### src/rtl/netlist_bist_driver.sv
// BIST driver/observer for a combinational netlist slice: an LFSR drives the stimulus buses,
// a MISR compacts the response bus, and the final signature is compared against a golden value.
module netlist_bist_driver #(
    parameter int                WIDTH     = 41,
    parameter int                PAT_COUNT = 256,
    parameter logic [WIDTH-1:0]  POLY      = WIDTH'(41'h9),
    parameter logic [WIDTH-1:0]  LFSR_SEED = WIDTH'(41'h1),
    parameter logic [WIDTH-1:0]  MISR_SEED = WIDTH'(41'h0),
    localparam int               CW        = $clog2(PAT_COUNT + 1)
) (
    input  logic             clk,
    input  logic             rst_n,
    input  logic             start,
    input  logic             abort,
    input  logic [WIDTH-1:0] expected_sig,
    input  logic [WIDTH-1:0] resp_c,
    output logic [WIDTH-1:0] pat_a,
    output logic [WIDTH-1:0] pat_b,
    output logic [WIDTH-1:0] signature,
    output logic [CW-1:0]    pat_cnt,
    output logic             busy,
    output logic             done,
    output logic             pass
);

    // state   | meaning
    // IDLE    | waiting for start, stimulus forced to zero
    // APPLY   | stimulus driven, slice settling for one full cycle
    // CAPTURE | response folded into MISR, LFSR advanced
    // DONE    | run complete, signature and pass held
    typedef enum logic [1:0] {
        IDLE    = 2'd0,
        APPLY   = 2'd1,
        CAPTURE = 2'd2,
        DONE    = 2'd3
    } state_t;

    state_t           state_q, state_d;
    logic [WIDTH-1:0] lfsr_q, lfsr_d;
    logic [WIDTH-1:0] misr_q, misr_d;
    logic [CW-1:0]    cnt_q, cnt_d;
    logic             pass_q, pass_d;
    logic [WIDTH-1:0] misr_next;

    function automatic logic [WIDTH-1:0] shift(input logic [WIDTH-1:0] x);
        return {x[WIDTH-2:0], 1'b0} ^ (x[WIDTH-1] ? POLY : '0);
    endfunction

    always_ff @(posedge clk or negedge rst_n) begin
        if (!rst_n) begin
            state_q <= IDLE;
            lfsr_q  <= '0;
            misr_q  <= '0;
            cnt_q   <= '0;
            pass_q  <= 1'b0;
        end else begin
            state_q <= state_d;
            lfsr_q  <= lfsr_d;
            misr_q  <= misr_d;
            cnt_q   <= cnt_d;
            pass_q  <= pass_d;
        end
    end

    always_comb begin
        state_d   = state_q;
        lfsr_d    = lfsr_q;
        misr_d    = misr_q;
        cnt_d     = cnt_q;
        pass_d    = pass_q;
        misr_next = shift(misr_q) ^ resp_c;
        // abort leaves lfsr/misr/pat_cnt untouched so the failing point stays observable
        if (abort) begin
            state_d = IDLE;
            pass_d  = 1'b0;
        end else begin
            case (state_q)
                IDLE, DONE: begin
                    if (start) begin
                        state_d = APPLY;
                        lfsr_d  = LFSR_SEED;
                        misr_d  = MISR_SEED;
                        cnt_d   = '0;
                        pass_d  = 1'b0;
                    end
                end
                APPLY: state_d = CAPTURE;
                CAPTURE: begin
                    misr_d = misr_next;
                    lfsr_d = shift(lfsr_q);
                    if (cnt_q != CW'(PAT_COUNT)) cnt_d = cnt_q + 1'b1;
                    if (cnt_q == CW'(PAT_COUNT - 1)) begin
                        state_d = DONE;
                        pass_d  = (misr_next == expected_sig);
                    end else begin
                        state_d = APPLY;
                    end
                end
                default: state_d = IDLE;
            endcase
        end
    end

    assign busy      = (state_q == APPLY) || (state_q == CAPTURE);
    assign done      = (state_q == DONE);
    assign pass      = pass_q;
    assign signature = misr_q;
    assign pat_cnt   = cnt_q;
    assign pat_a     = busy ? lfsr_q : '0;
    assign pat_b     = busy ? {lfsr_q[WIDTH-2:0], lfsr_q[WIDTH-1]} : '0;

endmodule

### config.mk
export PLATFORM = ihp-sg13g2
export DESIGN_NAME = netlist_bist_driver
export DESIGN_NICKNAME = d
export VERILOG_FILES = /design/src/rtl/netlist_bist_driver.sv
export SDC_FILE = /design/constraint.sdc
export NUM_CORES = 1
export LEC_CHECK = 0
export ABC_AREA = 1
export BUFFER_PORTS_ARGS = -buffer_cell sg13g2_buf_2
export CAP_MARGIN = 20
export CORE_MARGIN = 20
export CORE_UTILIZATION = 40
export CTS_BUF_LIST = sg13g2_buf_4 sg13g2_buf_8
export CTS_CLUSTER_SIZE = 8
export DETAILED_ROUTE_END_ITERATION = 10
export PLACE_DENSITY = 0.68
export SYNTH_ARGS = -nofsm -noshare
export SYNTH_HDL_FRONTEND = slang
export SYNTH_SLANG_ARGS = --single-unit
### constraint.sdc
create_clock -name clk -period 1.3 [get_ports clk]
set_input_delay 0.13 -clock clk [delete_from_list [all_inputs] [get_ports clk]]
set_output_delay 0.13 -clock clk [all_outputs]
set_load 0.03 [all_outputs]
==> metrics.log, run 1 <==
[metrics] status: finished, violations left
[metrics] violations in the final reports: fanout limit
[metrics] wire length of the first global-routing pass: 34600 µm
[metrics] final HPWL from detailed placement: 20300 µm
[metrics] delay contributed by the slowest stage of the critical path: 200 ps
[metrics] growth of design area from synthesis to finish: 27.8%
[metrics] number of antenna violations at the first check in global routing: 0
[metrics] share of synthesized cell area in and, or, nand and nor gates: 22.2%
[metrics] Worst Hold Slack: 148 ps
[metrics] post-route non-filler standard cell count: 927
[metrics] post-synth net total: 764
[metrics] Primary FF master, synth: sg13g2_dfrbpq_1
[metrics] maximum clock skew at final layout: 3.64 ps
[metrics] largest net degree at the start of global routing: 17
[metrics] PD cells: 579 mW/mm²
[metrics] Die Ht: 194 µm
[metrics] amount of wire on Metal4 after detailed routing: 226 µm
[metrics] number of max-fanout violations in the final report: 1
[metrics] # port buffers: 220
[metrics] Final Net Count: 1013
[metrics] Detail Route Antenna Nets: 0
[metrics] global-route congestion overflow total: 0
[metrics] die area: 0.0378 mm²
[metrics] Reg2Reg Launch Point: state_q[0]
[metrics] DR WL/cell: 25.7 µm
[metrics] total global routing track utilization: 8.30%
[metrics] post-synthesis register bit count: 94
[metrics] Crit path arrival time: 1080 ps
[metrics] number of buffers and inverters on the critical path: 6
[metrics] transition time of the tightest slew-check pin: 241 ps
[metrics] vias in the first global route: 4989
[metrics] launching element of the worst setup path: state_q[0]
[metrics] syn_area_per_cell: 14.0 µm²
[metrics] Lkg Pwr: 0.757 µW
[metrics] xor/xnor share of the synthesized area: 9.45%
[metrics] type of element launching the critical path: flip-flop
[metrics] VDD IR max: 12.8 mV
[metrics] cell at the root of the clock tree: sg13g2_buf_8
[metrics] most instantiated library cell after synthesis: sg13g2_nand2_1
[metrics] number of placement rows: 40
[metrics] post-placement cell count: 898
[metrics] final-report max-slew violation count: 0
[metrics] clock latency at the later pin of the worst-skew pair: 230 ps
[metrics] clock period minus final worst setup slack: 1210 ps
[metrics] area fraction in compound gates after synthesis: 9.96%
[metrics] type of destination of the critical path: output pin
[metrics] number of unique standard cell types used by synthesis: 28
[metrics] Worst path top cell family by delay: buffers and inverters
[metrics] leading area contributor after synthesis: sg13g2_dfrbpq_1
[metrics] Post-Synthesis Cells: 678
[metrics] fraction of the cycle the final worst path needs: 93.1%
[metrics] fraction of the yosys area taken by sequential cells: 48.3%
[metrics] startpoint-to-endpoint class of the critical path: flip-flop to output pin
[metrics] synth warn: 1
[metrics] violation count after the first detailed-route iteration: 187
[metrics] routed wl Metal3: 10800 µm
[metrics] most instantiated cells after synthesis: sg13g2_nand2_1 (157), sg13g2_dfrbpq_1 (94), sg13g2_o21ai_1 (90)
[metrics] first-pass iteration count of the detailed router: 4
[metrics] tightest slew margin relative to the limit: 90.4%
[metrics] total DRC errors in the routed layout: 0
[metrics] via density per instance: 5.09
[metrics] effective utilization at floorplan: 40.9%
[metrics] biggest fanout along the worst timing path: 8
[metrics] fraction of layout cells with a size suffix above 1: 31.5%
[metrics] global placer's final weighted congestion: 0.614
[metrics] cts bufs inserted: 17
[metrics] number of diodes added for antenna fixing: 0
[metrics] mux share of post-synthesis cell area: 0%
[metrics] main area contributors after synthesis: sg13g2_dfrbpq_1 (48%), sg13g2_nand2_1 (12%), sg13g2_o21ai_1 (8.6%)
[metrics] cell with the largest stage delay on the worst path: sg13g2_dfrbpq_2
[metrics] area of the mapped netlist: 0.00953 mm²
[metrics] H-tree levels: 4
[metrics] number of sinks on the clock net: 94
[metrics] Metal2 WL: 12700 µm
[metrics] number of gates on the worst path with buffers counted: 9
[metrics] TritonCTS clock tree: built
[metrics] hold violation count in the final report: 0
[metrics] cell mode on critical path: sg13g2_buf_8
[metrics] hold wc startpoint: resp_c[18]
[metrics] clk slew on worst S/H paths: 30 ps
[metrics] worst reg2reg path depth: 11
[metrics] max-capacitance violation count: 0
[metrics] number of buffers on the longest clock path: 2
[metrics] Critical path destination: pat_b[33]
[metrics] Die Wd: 194 µm
[metrics] combinational family with the most area after synthesis: simple AND/OR/NAND/NOR gates
[metrics] core area: 0.0233 mm²
[metrics] Total Wirelength: 23800 µm
[metrics] detailed-route via count: 4714
[metrics] max frequency: 0.826 GHz
[metrics] path class of the lowest-slack min-delay path: primary input to flip-flop
[metrics] share of the synthesized area in the top cell type: 48.3%
[metrics] worst endpoint required time: 1170 ps
[metrics] minimum setup slack among reg-to-reg paths: 110 ps
[metrics] top-level port count: 221
[metrics] end of the worst register-to-register path: lfsr_q[22]
[metrics] total number of tap cells: 0
[metrics] Finish-stage setup viols: 0
[metrics] critical-path cell list: inv_4 -> nand2_2 -> inv_4 -> nor2_2 -> buf_8 -> buf_8 -> buf_8 -> nor2_1 -> buf_2
-- per-stage QoR --
stage	worst slack [ps]	setup TNS, ps	util (%)	cell area, µm²	power, µW
2_1_floorplan	93.7	0	-	9530	4910
3_3_place_gp	73.0	0	49.5	11500	5380
3_5_place_dp	52.9	0	49.5	11500	5390
4_1_cts	6.69	0	51.4	12000	7060
5_1_grt	-8.21	-10.3	52.3	12200	7300
6_report	89.3	0	52.3	12200	7040
-- report_power, final --
part	switching [µW]	internal [µW]
clock	691	956
sequential	101	4140
combinational	698	460
total	1490	5550
-- cells by family after synthesis --
kind of cell | Yosys count
compound gates | 103
xor+xnor | 62
buf+inv | 141
flops | 94
simple gates | 278
-- routing by layer --
layer | share of wire (%) | GRT usage (%) | vias to the layer above
Metal1 | - | - | 2634
Metal2 | 54 | 19.6 | 2047
Metal3 | 45 | 14.1 | 33
Metal4 | 0.95 | 0 | 0
Metal5 | 0 | 0 | -
-- area by class of cell --
class	count	area, µm²
clock buffer	17	401
multi-input combinational	443	4020
clock inverter	2	10.9
fill	1391	11100
sequential	94	4610
inverter	76	428
timing repair buffer	295	2700
-- sequential cells by signal, summed over array words and instances (netlist names) --
name       cells
state_q        2
lfsr_q        41
signature     41
pass           1
pat_cnt        9
-- worst min-delay path, delay by kind of cell --
| kind | cells | cell delay (ps) |
|---|---|---|
| XOR/XNOR | 1 | 100 |
| buffers and inverters | 1 | 60 |
| AO/OA/AOI/OAI | 1 | 50 |
-- placed cells by master, fill, tap and decap left out, types with 3 or more instances in the layout --
cell type	n
sg13g2_nand2_2	3
sg13g2_a21oi_1	8
sg13g2_dfrbpq_1	90
sg13g2_dfrbpq_2	4
sg13g2_o21ai_1	90
sg13g2_nor2_1	69
sg13g2_xnor2_1	48
sg13g2_buf_8	23
sg13g2_buf_4	6
sg13g2_nand2_1	156
sg13g2_buf_1	52
sg13g2_a22oi_1	3
sg13g2_nand3_1	10
sg13g2_nand2b_1	7
sg13g2_inv_1	74
sg13g2_xor2_1	14
sg13g2_nor2_2	18
sg13g2_nor2b_1	5
sg13g2_buf_2	231
sg13g2_nand4_1	4
-- worst min path at each step --
stage	end	slack, ps	cells past startpoint
3_3_place_gp	lfsr_q[14]	280	2
3_5_place_dp	lfsr_q[13]	280	2
4_1_cts	signature[32]	130	3
6_report	signature[18]	150	3
2_1_floorplan	lfsr_q[0]	230	0
5_1_grt	signature[25]	130	3
-- repair_timing --
item / in CTS / in global routing
setup buffers: 1 / 9
gates resized for setup: 7 / 32
hold endpoints to repair: 0 / 0
endpoints found under the setup margin: 61 / 87
hold buffers: 0 / 0
pin swaps: 0 / 6
(Power assumes the default switching activity.)
==> inputs of run 2 (changes only) <==
Settings changed: CORE_MARGIN 20 to unset.
==> run 2 against run 1 <==
Against the previous run:
- the run still ends with fanout limit unresolved
- critical path depth shrank 1
- sequential share of layout area is essentially flat
- wire length shrank 0.50%
- setup slack lost 29 ps
- fmax shrank 2.4%
- non-clock buffer count shrank 3
- combinational power is essentially flat
- largest power group unchanged
- highest routed layer unchanged
==> metrics.log, run 2 (synthesized netlist as in run 1, its figures left out) <==
[metrics] cell with the largest stage delay on the worst path: sg13g2_dfrbpq_2
[metrics] Crit path arrival time: 1110 ps (+30 ps)
[metrics] number of buffers on the longest clock path: 2 (unchanged)
[metrics] fraction of layout cells with a size suffix above 1: 32.7% (+1.2 points)
[metrics] largest net degree at the start of global routing: 17 (unchanged)
[metrics] Finish-stage setup viols: 0 (unchanged)
[metrics] TritonCTS clock tree: built
[metrics] Die Wd: 189 µm (-2.6%)
[metrics] Worst Hold Slack: 132 ps (-16.5 ps)
[metrics] startpoint-to-endpoint class of the critical path: flip-flop to output pin
[metrics] PD cells: 579 mW/mm² (about the same)
[metrics] total global routing track utilization: 8.72% (+0.42 points)
[metrics] VDD IR max: 11.6 mV (-9.1%)
[metrics] vias in the first global route: 5035 (+0.92%)
[metrics] number of buffers and inverters on the critical path: 5 (-1)
[metrics] transition time of the tightest slew-check pin: 238 ps (-3.20 ps)
[metrics] total DRC errors in the routed layout: 0 (unchanged)
[metrics] tightest slew margin relative to the limit: 90.5% (+0.13 points)
[metrics] type of element launching the critical path: flip-flop
[metrics] most common cell after layout, fill and taps aside: sg13g2_buf_2
[metrics] clock latency at the later pin of the worst-skew pair: 230 ps (about the same)
[metrics] violation count after the first detailed-route iteration: 177 (-5.3%)
[metrics] die area: 0.0358 mm² (-5.1%)
[metrics] DR WL/cell: 25.6 µm (-0.18%)
[metrics] Reg2Reg Launch Point: state_q[0]
[metrics] maximum clock skew at final layout: 3.53 ps (-0.110 ps)
[metrics] number of max-fanout violations in the final report: 1 (unchanged)
[metrics] growth of design area from synthesis to finish: 27.9% (about the same)
[metrics] detailed-route via count: 4765 (+1.1%)
[metrics] number of sinks on the clock net: 94 (unchanged)
[metrics] path class of the lowest-slack min-delay path: primary input to async pin
[metrics] # port buffers: 220 (unchanged)
[metrics] Placement Setup Slack: 30.4 ps (-22.5 ps)
[metrics] top-level port count: 221 (unchanged)
[metrics] Final Net Count: 1010 (-0.30%)
[metrics] status: finished, violations left
[metrics] post-placement cell count: 898 (unchanged)
[metrics] hold violation count in the final report: 0 (unchanged)
[metrics] biggest fanout along the worst timing path: 5 (-3)
[metrics] delay contributed by the slowest stage of the critical path: 200 ps (about the same)
[metrics] global placer's final weighted congestion: 0.585 (-4.7%)
[metrics] final-report max-slew violation count: 0 (unchanged)
[metrics] Die Ht: 189 µm (-2.6%)
[metrics] violations in the final reports: fanout limit
[metrics] clock period minus final worst setup slack: 1240 ps (+29.2 ps)
[metrics] H-tree levels: 4 (unchanged)
[metrics] crit path setup slack, layout: 60.1 ps (-29.2 ps)
[metrics] worst reg2reg path depth: 8 (-3)
[metrics] Lkg Pwr: 0.752 µW (-0.68%)
[metrics] number of diodes added for antenna fixing: 0 (unchanged)
[metrics] cts bufs inserted: 17 (unchanged)
[metrics] final HPWL from detailed placement: 19800 µm (-2.5%)
[metrics] wire length of the first global-routing pass: 34900 µm (+0.92%)
[metrics] leading cell types in the layout, fill and taps excluded: sg13g2_buf_2 (231), sg13g2_nand2_1 (156), sg13g2_o21ai_1 (90), sg13g2_dfrbpq_1 (90), sg13g2_inv_1 (75)
[metrics] number of placement rows: 40 (unchanged)
[metrics] Worst path top cell family by delay: buffers and inverters
[metrics] number of antenna violations at the first check in global routing: 0 (unchanged)
[metrics] worst endpoint required time: 1170 ps (about the same)
[metrics] max frequency: 0.806 GHz (-2.4%)
[metrics] minimum setup slack among reg-to-reg paths: 130 ps (+20 ps)
[metrics] cell at the root of the clock tree: sg13g2_buf_8
[metrics] Total Wirelength: 23700 µm (-0.50%)
[metrics] end of the worst register-to-register path: signature[22]
[metrics] global-route congestion overflow total: 0 (unchanged)
[metrics] core area: 0.0232 mm² (-0.31%)
[metrics] effective utilization at floorplan: 41.0% (+0.13 points)
[metrics] clk slew on worst S/H paths: 30 ps (about the same)
[metrics] max-capacitance violation count: 0 (unchanged)
[metrics] type of destination of the critical path: output pin
[metrics] post-route non-filler standard cell count: 924 (-0.32%)
[metrics] total number of tap cells: 0 (unchanged)
[metrics] fraction of the cycle the final worst path needs: 95.4% (+2.2 points)
[metrics] first-pass iteration count of the detailed router: 4 (unchanged)
[metrics] via density per instance: 5.16 (+1.4%)
[metrics] critical-path cell list: inv_4 -> nor2_2 -> nor2_2 -> buf_8 -> buf_4 -> buf_2 -> nor2_1 -> buf_2
[metrics] Detail Route Antenna Nets: 0 (unchanged)
run 2: cell types whose count changed in the layout (fill, tap and decap cells not counted):
cell | before | now
sg13g2_inv_1 | 74 | 75
sg13g2_nor2_1 | 69 | 55
sg13g2_nor2_2 | 18 | 32
sg13g2_inv_2 | 2 | 1
sg13g2_buf_4 | 6 | 3
run 2: how the worst max path moves through the flow:
stage	from	end	slack, ps	depth (start not counted)
finish	state_q[0]	pat_a[25]	60	8
global route	state_q[0]	pat_a[7]	-30	8
CTS	state_q[0]	pat_b[24]	-20	9
detailed placement	state_q[0]	pat_b[23]	30	9
global placement	pat_cnt[1]	pass	80	10
floorplan	state_q[0]	pat_b[0]	90	8
run 2: cell type report:
| class | count | area (µm²) |
|---|---|---|
| inverter | 76 | 426 |
| clock inverter | 2 | 10.9 |
| timing repair buffer | 292 | 2660 |
| multi-input combinational | 443 | 4070 |
| fill | 1380 | 11000 |
| sequential | 94 | 4610 |
| clock buffer | 17 | 401 |
run 2: routing by layer:
metal   wire length [µm]  global-route usage, %  vias to the layer above
Metal1                 -                      -                     2632
Metal2             12500                   21.1                     2078
Metal3             10700                   14.3                       55
Metal4               501                  0.212                        0
Metal5                 0                      0                        -
run 2: per-stage QoR:
step	instance area (µm²)	setup TNS [ps]	util (%)	total power, µW
4_1_cts	11900	-311	51.5	7060
3_3_place_gp	11500	0	49.5	5360
2_1_floorplan	9530	0	-	4910
3_5_place_dp	11500	0	49.5	5370
6_report	12200	0	52.5	7050
5_1_grt	12200	-335	52.5	7340
run 2: repair_timing:
action / 4_1_cts / 5_1_grt
resized for setup: 14 / 41
hold buffers: 0 / 0
setup buffers: 0 / 7
setup endpoints to repair: 71 / 63
pin swaps: 0 / 7
endpoints found under the hold margin: 0 / 0
run 2: power breakdown:
part / internal, µW / total (µW) / switching [µW]
Sequential: 4140 / 4240 / 99.5
Combinational: 457 / 1160 / 698
Clock: 956 / 1660 / 704
Total: 5550 / 7050 / 1500
==> inputs of run 3 (changes only) <==
Settings changed: CORE_ASPECT_RATIO set to 1.25.
Clock period 1.3 ns to 1.45 ns, I/O delays scaled along.
==> run 3 against run 2 <==
Against the previous run:
- the run still ends with fanout limit unresolved
- clock skew is essentially flat
- die area grew 0.19%
- setup slack gained 68 ps
- worst hold slack gained 20 ps
- combinational power shrank 15%
- non-clock buffer count shrank 14
- via count is essentially flat
- utilization shrank 1.7 points
- cell count shrank 1.5%
- first-iteration DRC count grew 27%
- critical path depth shrank 1
- wire length shrank 1.7%
- critical path type unchanged
- highest routed layer unchanged
==> metrics.log, run 3 (synthesized netlist as in run 1, its figures left out) <==
[metrics] logic gate share of total power: 15.7% (-0.7 points)
[metrics] largest net degree at the start of global routing: 17 (unchanged)
[metrics] number of antenna violations at the first check in global routing: 0 (unchanged)
[metrics] via density per instance: 5.24 (+1.5%)
[metrics] worst endpoint required time: 1310 ps (+140 ps)
[metrics] Lkg Pwr: 0.782 µW (+4.0%)
[metrics] clock period minus final worst setup slack: 1320 ps
[metrics] number of buffers inserted by hold repair at cts: 0 (unchanged)
[metrics] H-tree levels: 4 (unchanged)
[metrics] most common cell after layout, fill and taps aside: sg13g2_buf_2
[metrics] detailed-route via count: 4764 (-0.021%)
[metrics] cell at the root of the clock tree: sg13g2_buf_8
[metrics] first-pass iteration count of the detailed router: 4 (unchanged)
[metrics] net switching fraction of the power: 21.4% (+0.062 points)
[metrics] leading cell types in the layout, fill and taps excluded: sg13g2_buf_2 (230), sg13g2_nand2_1 (157), sg13g2_dfrbpq_1 (94), sg13g2_o21ai_1 (90), sg13g2_nor2_1 (80)
[metrics] number of buffers on the longest clock path: 2 (unchanged)
[metrics] GR Metal2 Demand/Resource: 22.5% (+1.4 points)
[metrics] violation count after the first detailed-route iteration: 225 (+27%)
[metrics] Reg2Reg Launch Point: state_q[1]
[metrics] minimum setup slack among reg-to-reg paths: 160 ps (+30 ps)
[metrics] total number of tap cells: 0 (unchanged)
[metrics] end of the worst register-to-register path: signature[1]
[metrics] biggest fanout along the worst timing path: 8 (+3)
[metrics] Die Wd: 173 µm (-8.6%)
[metrics] max-capacitance violation count: 0 (unchanged)
[metrics] Final Net Count: 996 (-1.4%)
[metrics] Post-Route Utilization: 50.7% (-1.7 points)
[metrics] top-level port count: 221 (unchanged)
[metrics] vias in the first global route: 5061 (+0.52%)
[metrics] DR WL/cell: 25.5 µm (-0.24%)
[metrics] RSZ-0062 raised after global routing: yes
[metrics] busiest grt layer: Metal2
[metrics] number of max-fanout violations in the final report: 1 (unchanged)
[metrics] Placement Setup Slack: 147 ps (+117 ps)
[metrics] tightest slew margin relative to the limit: 90.4% (-0.12 points)
[metrics] max frequency: 0.757 GHz
[metrics] violations in the final reports: fanout limit
[metrics] effective utilization at floorplan: 40.7% (-0.37 points)
[metrics] number of placement rows: 45 (+13%)
[metrics] fraction of the cycle the final worst path needs: 91.2%
[metrics] path class of the lowest-slack min-delay path: primary input to flip-flop
[metrics] Detail Route Antenna Nets: 0 (unchanged)
[metrics] hold violation count in the final report: 0 (unchanged)
[metrics] type of destination of the critical path: output pin
[metrics] Worst Hold Endpoint: state_q[1]
[metrics] worst hold stages: 4
[metrics] cell-internal power: 4940 µW (-11%)
[metrics] switching power: 1340 µW (-11%)
[metrics] type of element launching the critical path: flip-flop
[metrics] # port buffers: 220 (unchanged)
[metrics] TritonCTS clock tree: built
[metrics] Metal3 Usage GRT: 13.5% (-0.80 points)
[metrics] Crit path arrival time: 1180 ps (+70 ps)
[metrics] transition time of the tightest slew-check pin: 241 ps (+2.97 ps)
[metrics] clock latency at the later pin of the worst-skew pair: 230 ps (about the same)
[metrics] number of sinks on the clock net: 94 (unchanged)
[metrics] final sum of negative setup slack: 0 ps (unchanged)
[metrics] die area: 0.0359 mm² (+0.19%)
[metrics] cts bufs inserted: 17 (unchanged)
[metrics] Worst Hold Slack: 152 ps (+20.3 ps)
[metrics] clk slew on worst S/H paths: 30 ps (about the same)
[metrics] status: finished, violations left
[metrics] total global routing track utilization: 8.75% (+0.033 points)
[metrics] hold wc startpoint: abort
[metrics] PD cells: 528 mW/mm² (-8.8%)
[metrics] core area: 0.0234 mm² (+0.90%)
[metrics] growth of design area from synthesis to finish: 24.8%
[metrics] Finish-stage setup viols: 0 (unchanged)
[metrics] crit path setup slack, layout: 128 ps (+68.2 ps)
[metrics] global placer's final weighted congestion: 0.574 (-1.7%)
[metrics] Total Wirelength: 23200 µm (-1.7%)
[metrics] clock group share of total power: 23.8% (+0.3 points)
[metrics] startpoint-to-endpoint class of the critical path: flip-flop to output pin
[metrics] post-route non-filler standard cell count: 910 (-1.5%)
[metrics] global-route congestion overflow total: 0 (unchanged)
[metrics] maximum clock skew at final layout: 3.73 ps (+0.205 ps)
[metrics] wire length of the first global-routing pass: 34900 µm (about the same)
[metrics] final HPWL from detailed placement: 19900 µm (+0.18%)
[metrics] post-placement cell count: 891 (-0.78%)
[metrics] grt Metal4 use: 0.168% (-0.044 points)
[metrics] total DRC errors in the routed layout: 0 (unchanged)
[metrics] final-report max-slew violation count: 0 (unchanged)
[metrics] worst reg2reg path depth: 7 (-1)
[metrics] Die Ht: 208 µm (+9.6%)
[metrics] number of diodes added for antenna fixing: 0 (unchanged)
[metrics] VDD IR max: 29.1 mV (+150%)
[metrics] part of the power in registers: 60.5% (+0.4 points)
[metrics] fraction of layout cells with a size suffix above 1: 29.1% (-3.6 points)
[run 3: layer usage]
layer	share of wire (%)	routed length, µm	vias to the layer above
Metal4	3.1	717	0
Metal2	53	12200	2093
Metal5	0	0	-
Metal1	-	-	2604
Metal3	44	10300	67
[run 3: how the worst max path moves through the flow]
| stage | depth (start not counted) | start | to | slack [ps] |
|---|---|---|---|---|
| floorplan | 8 | state_q[0] | pat_b[0] | 230 |
| global placement | 10 | pat_cnt[1] | pass | 180 |
| detailed placement | 10 | state_q[0] | signature[32] | 150 |
| CTS | 8 | state_q[0] | pat_b[14] | 3 |
| global route | 7 | state_q[1] | pat_a[0] | -0.6 |
| finish | 7 | state_q[1] | pat_b[14] | 130 |
[run 3: metrics by stage]
step	power (µW)	area, µm²
6_report	6280	11900
5_1_grt	6520	11900
4_1_cts	6310	11900
3_5_place_dp	4820	11400
3_3_place_gp	4810	11400
2_1_floorplan	4400	9530
[run 3: critical path, cell delays in order (launching register included)]
cell and delay, ps:
sg13g2_dfrbpq_1 230, sg13g2_nand2_2 90, sg13g2_inv_4 60, sg13g2_nor2_2 60, sg13g2_buf_2 120, sg13g2_buf_2 130, sg13g2_nor2_1 110, sg13g2_buf_2 150
[run 3: layout make-up]
type,count,area (µm²)
fill,1412,11500
multi-input combinational,443,3980
timing repair buffer,278,2460
clock buffer,17,401
inverter,76,425
sequential,94,4600
clock inverter,2,10.9
[run 3: power groups by stage]
stage	Sequential (µW)	Clock, µW	Combinational, µW
floorplan	3920	0	475
global placement	3830	0	971
detailed placement	3830	0	981
CTS	3800	1530	986
global route	3810	1620	1090
finish	3800	1500	983
[run 3: what timing repair did]
item / 4_1_cts / 5_1_grt
setup buffers: 0 / 0
pin swaps: 0 / 0
endpoints found under the setup margin: 16 / 72
resized for setup: 1 / 7
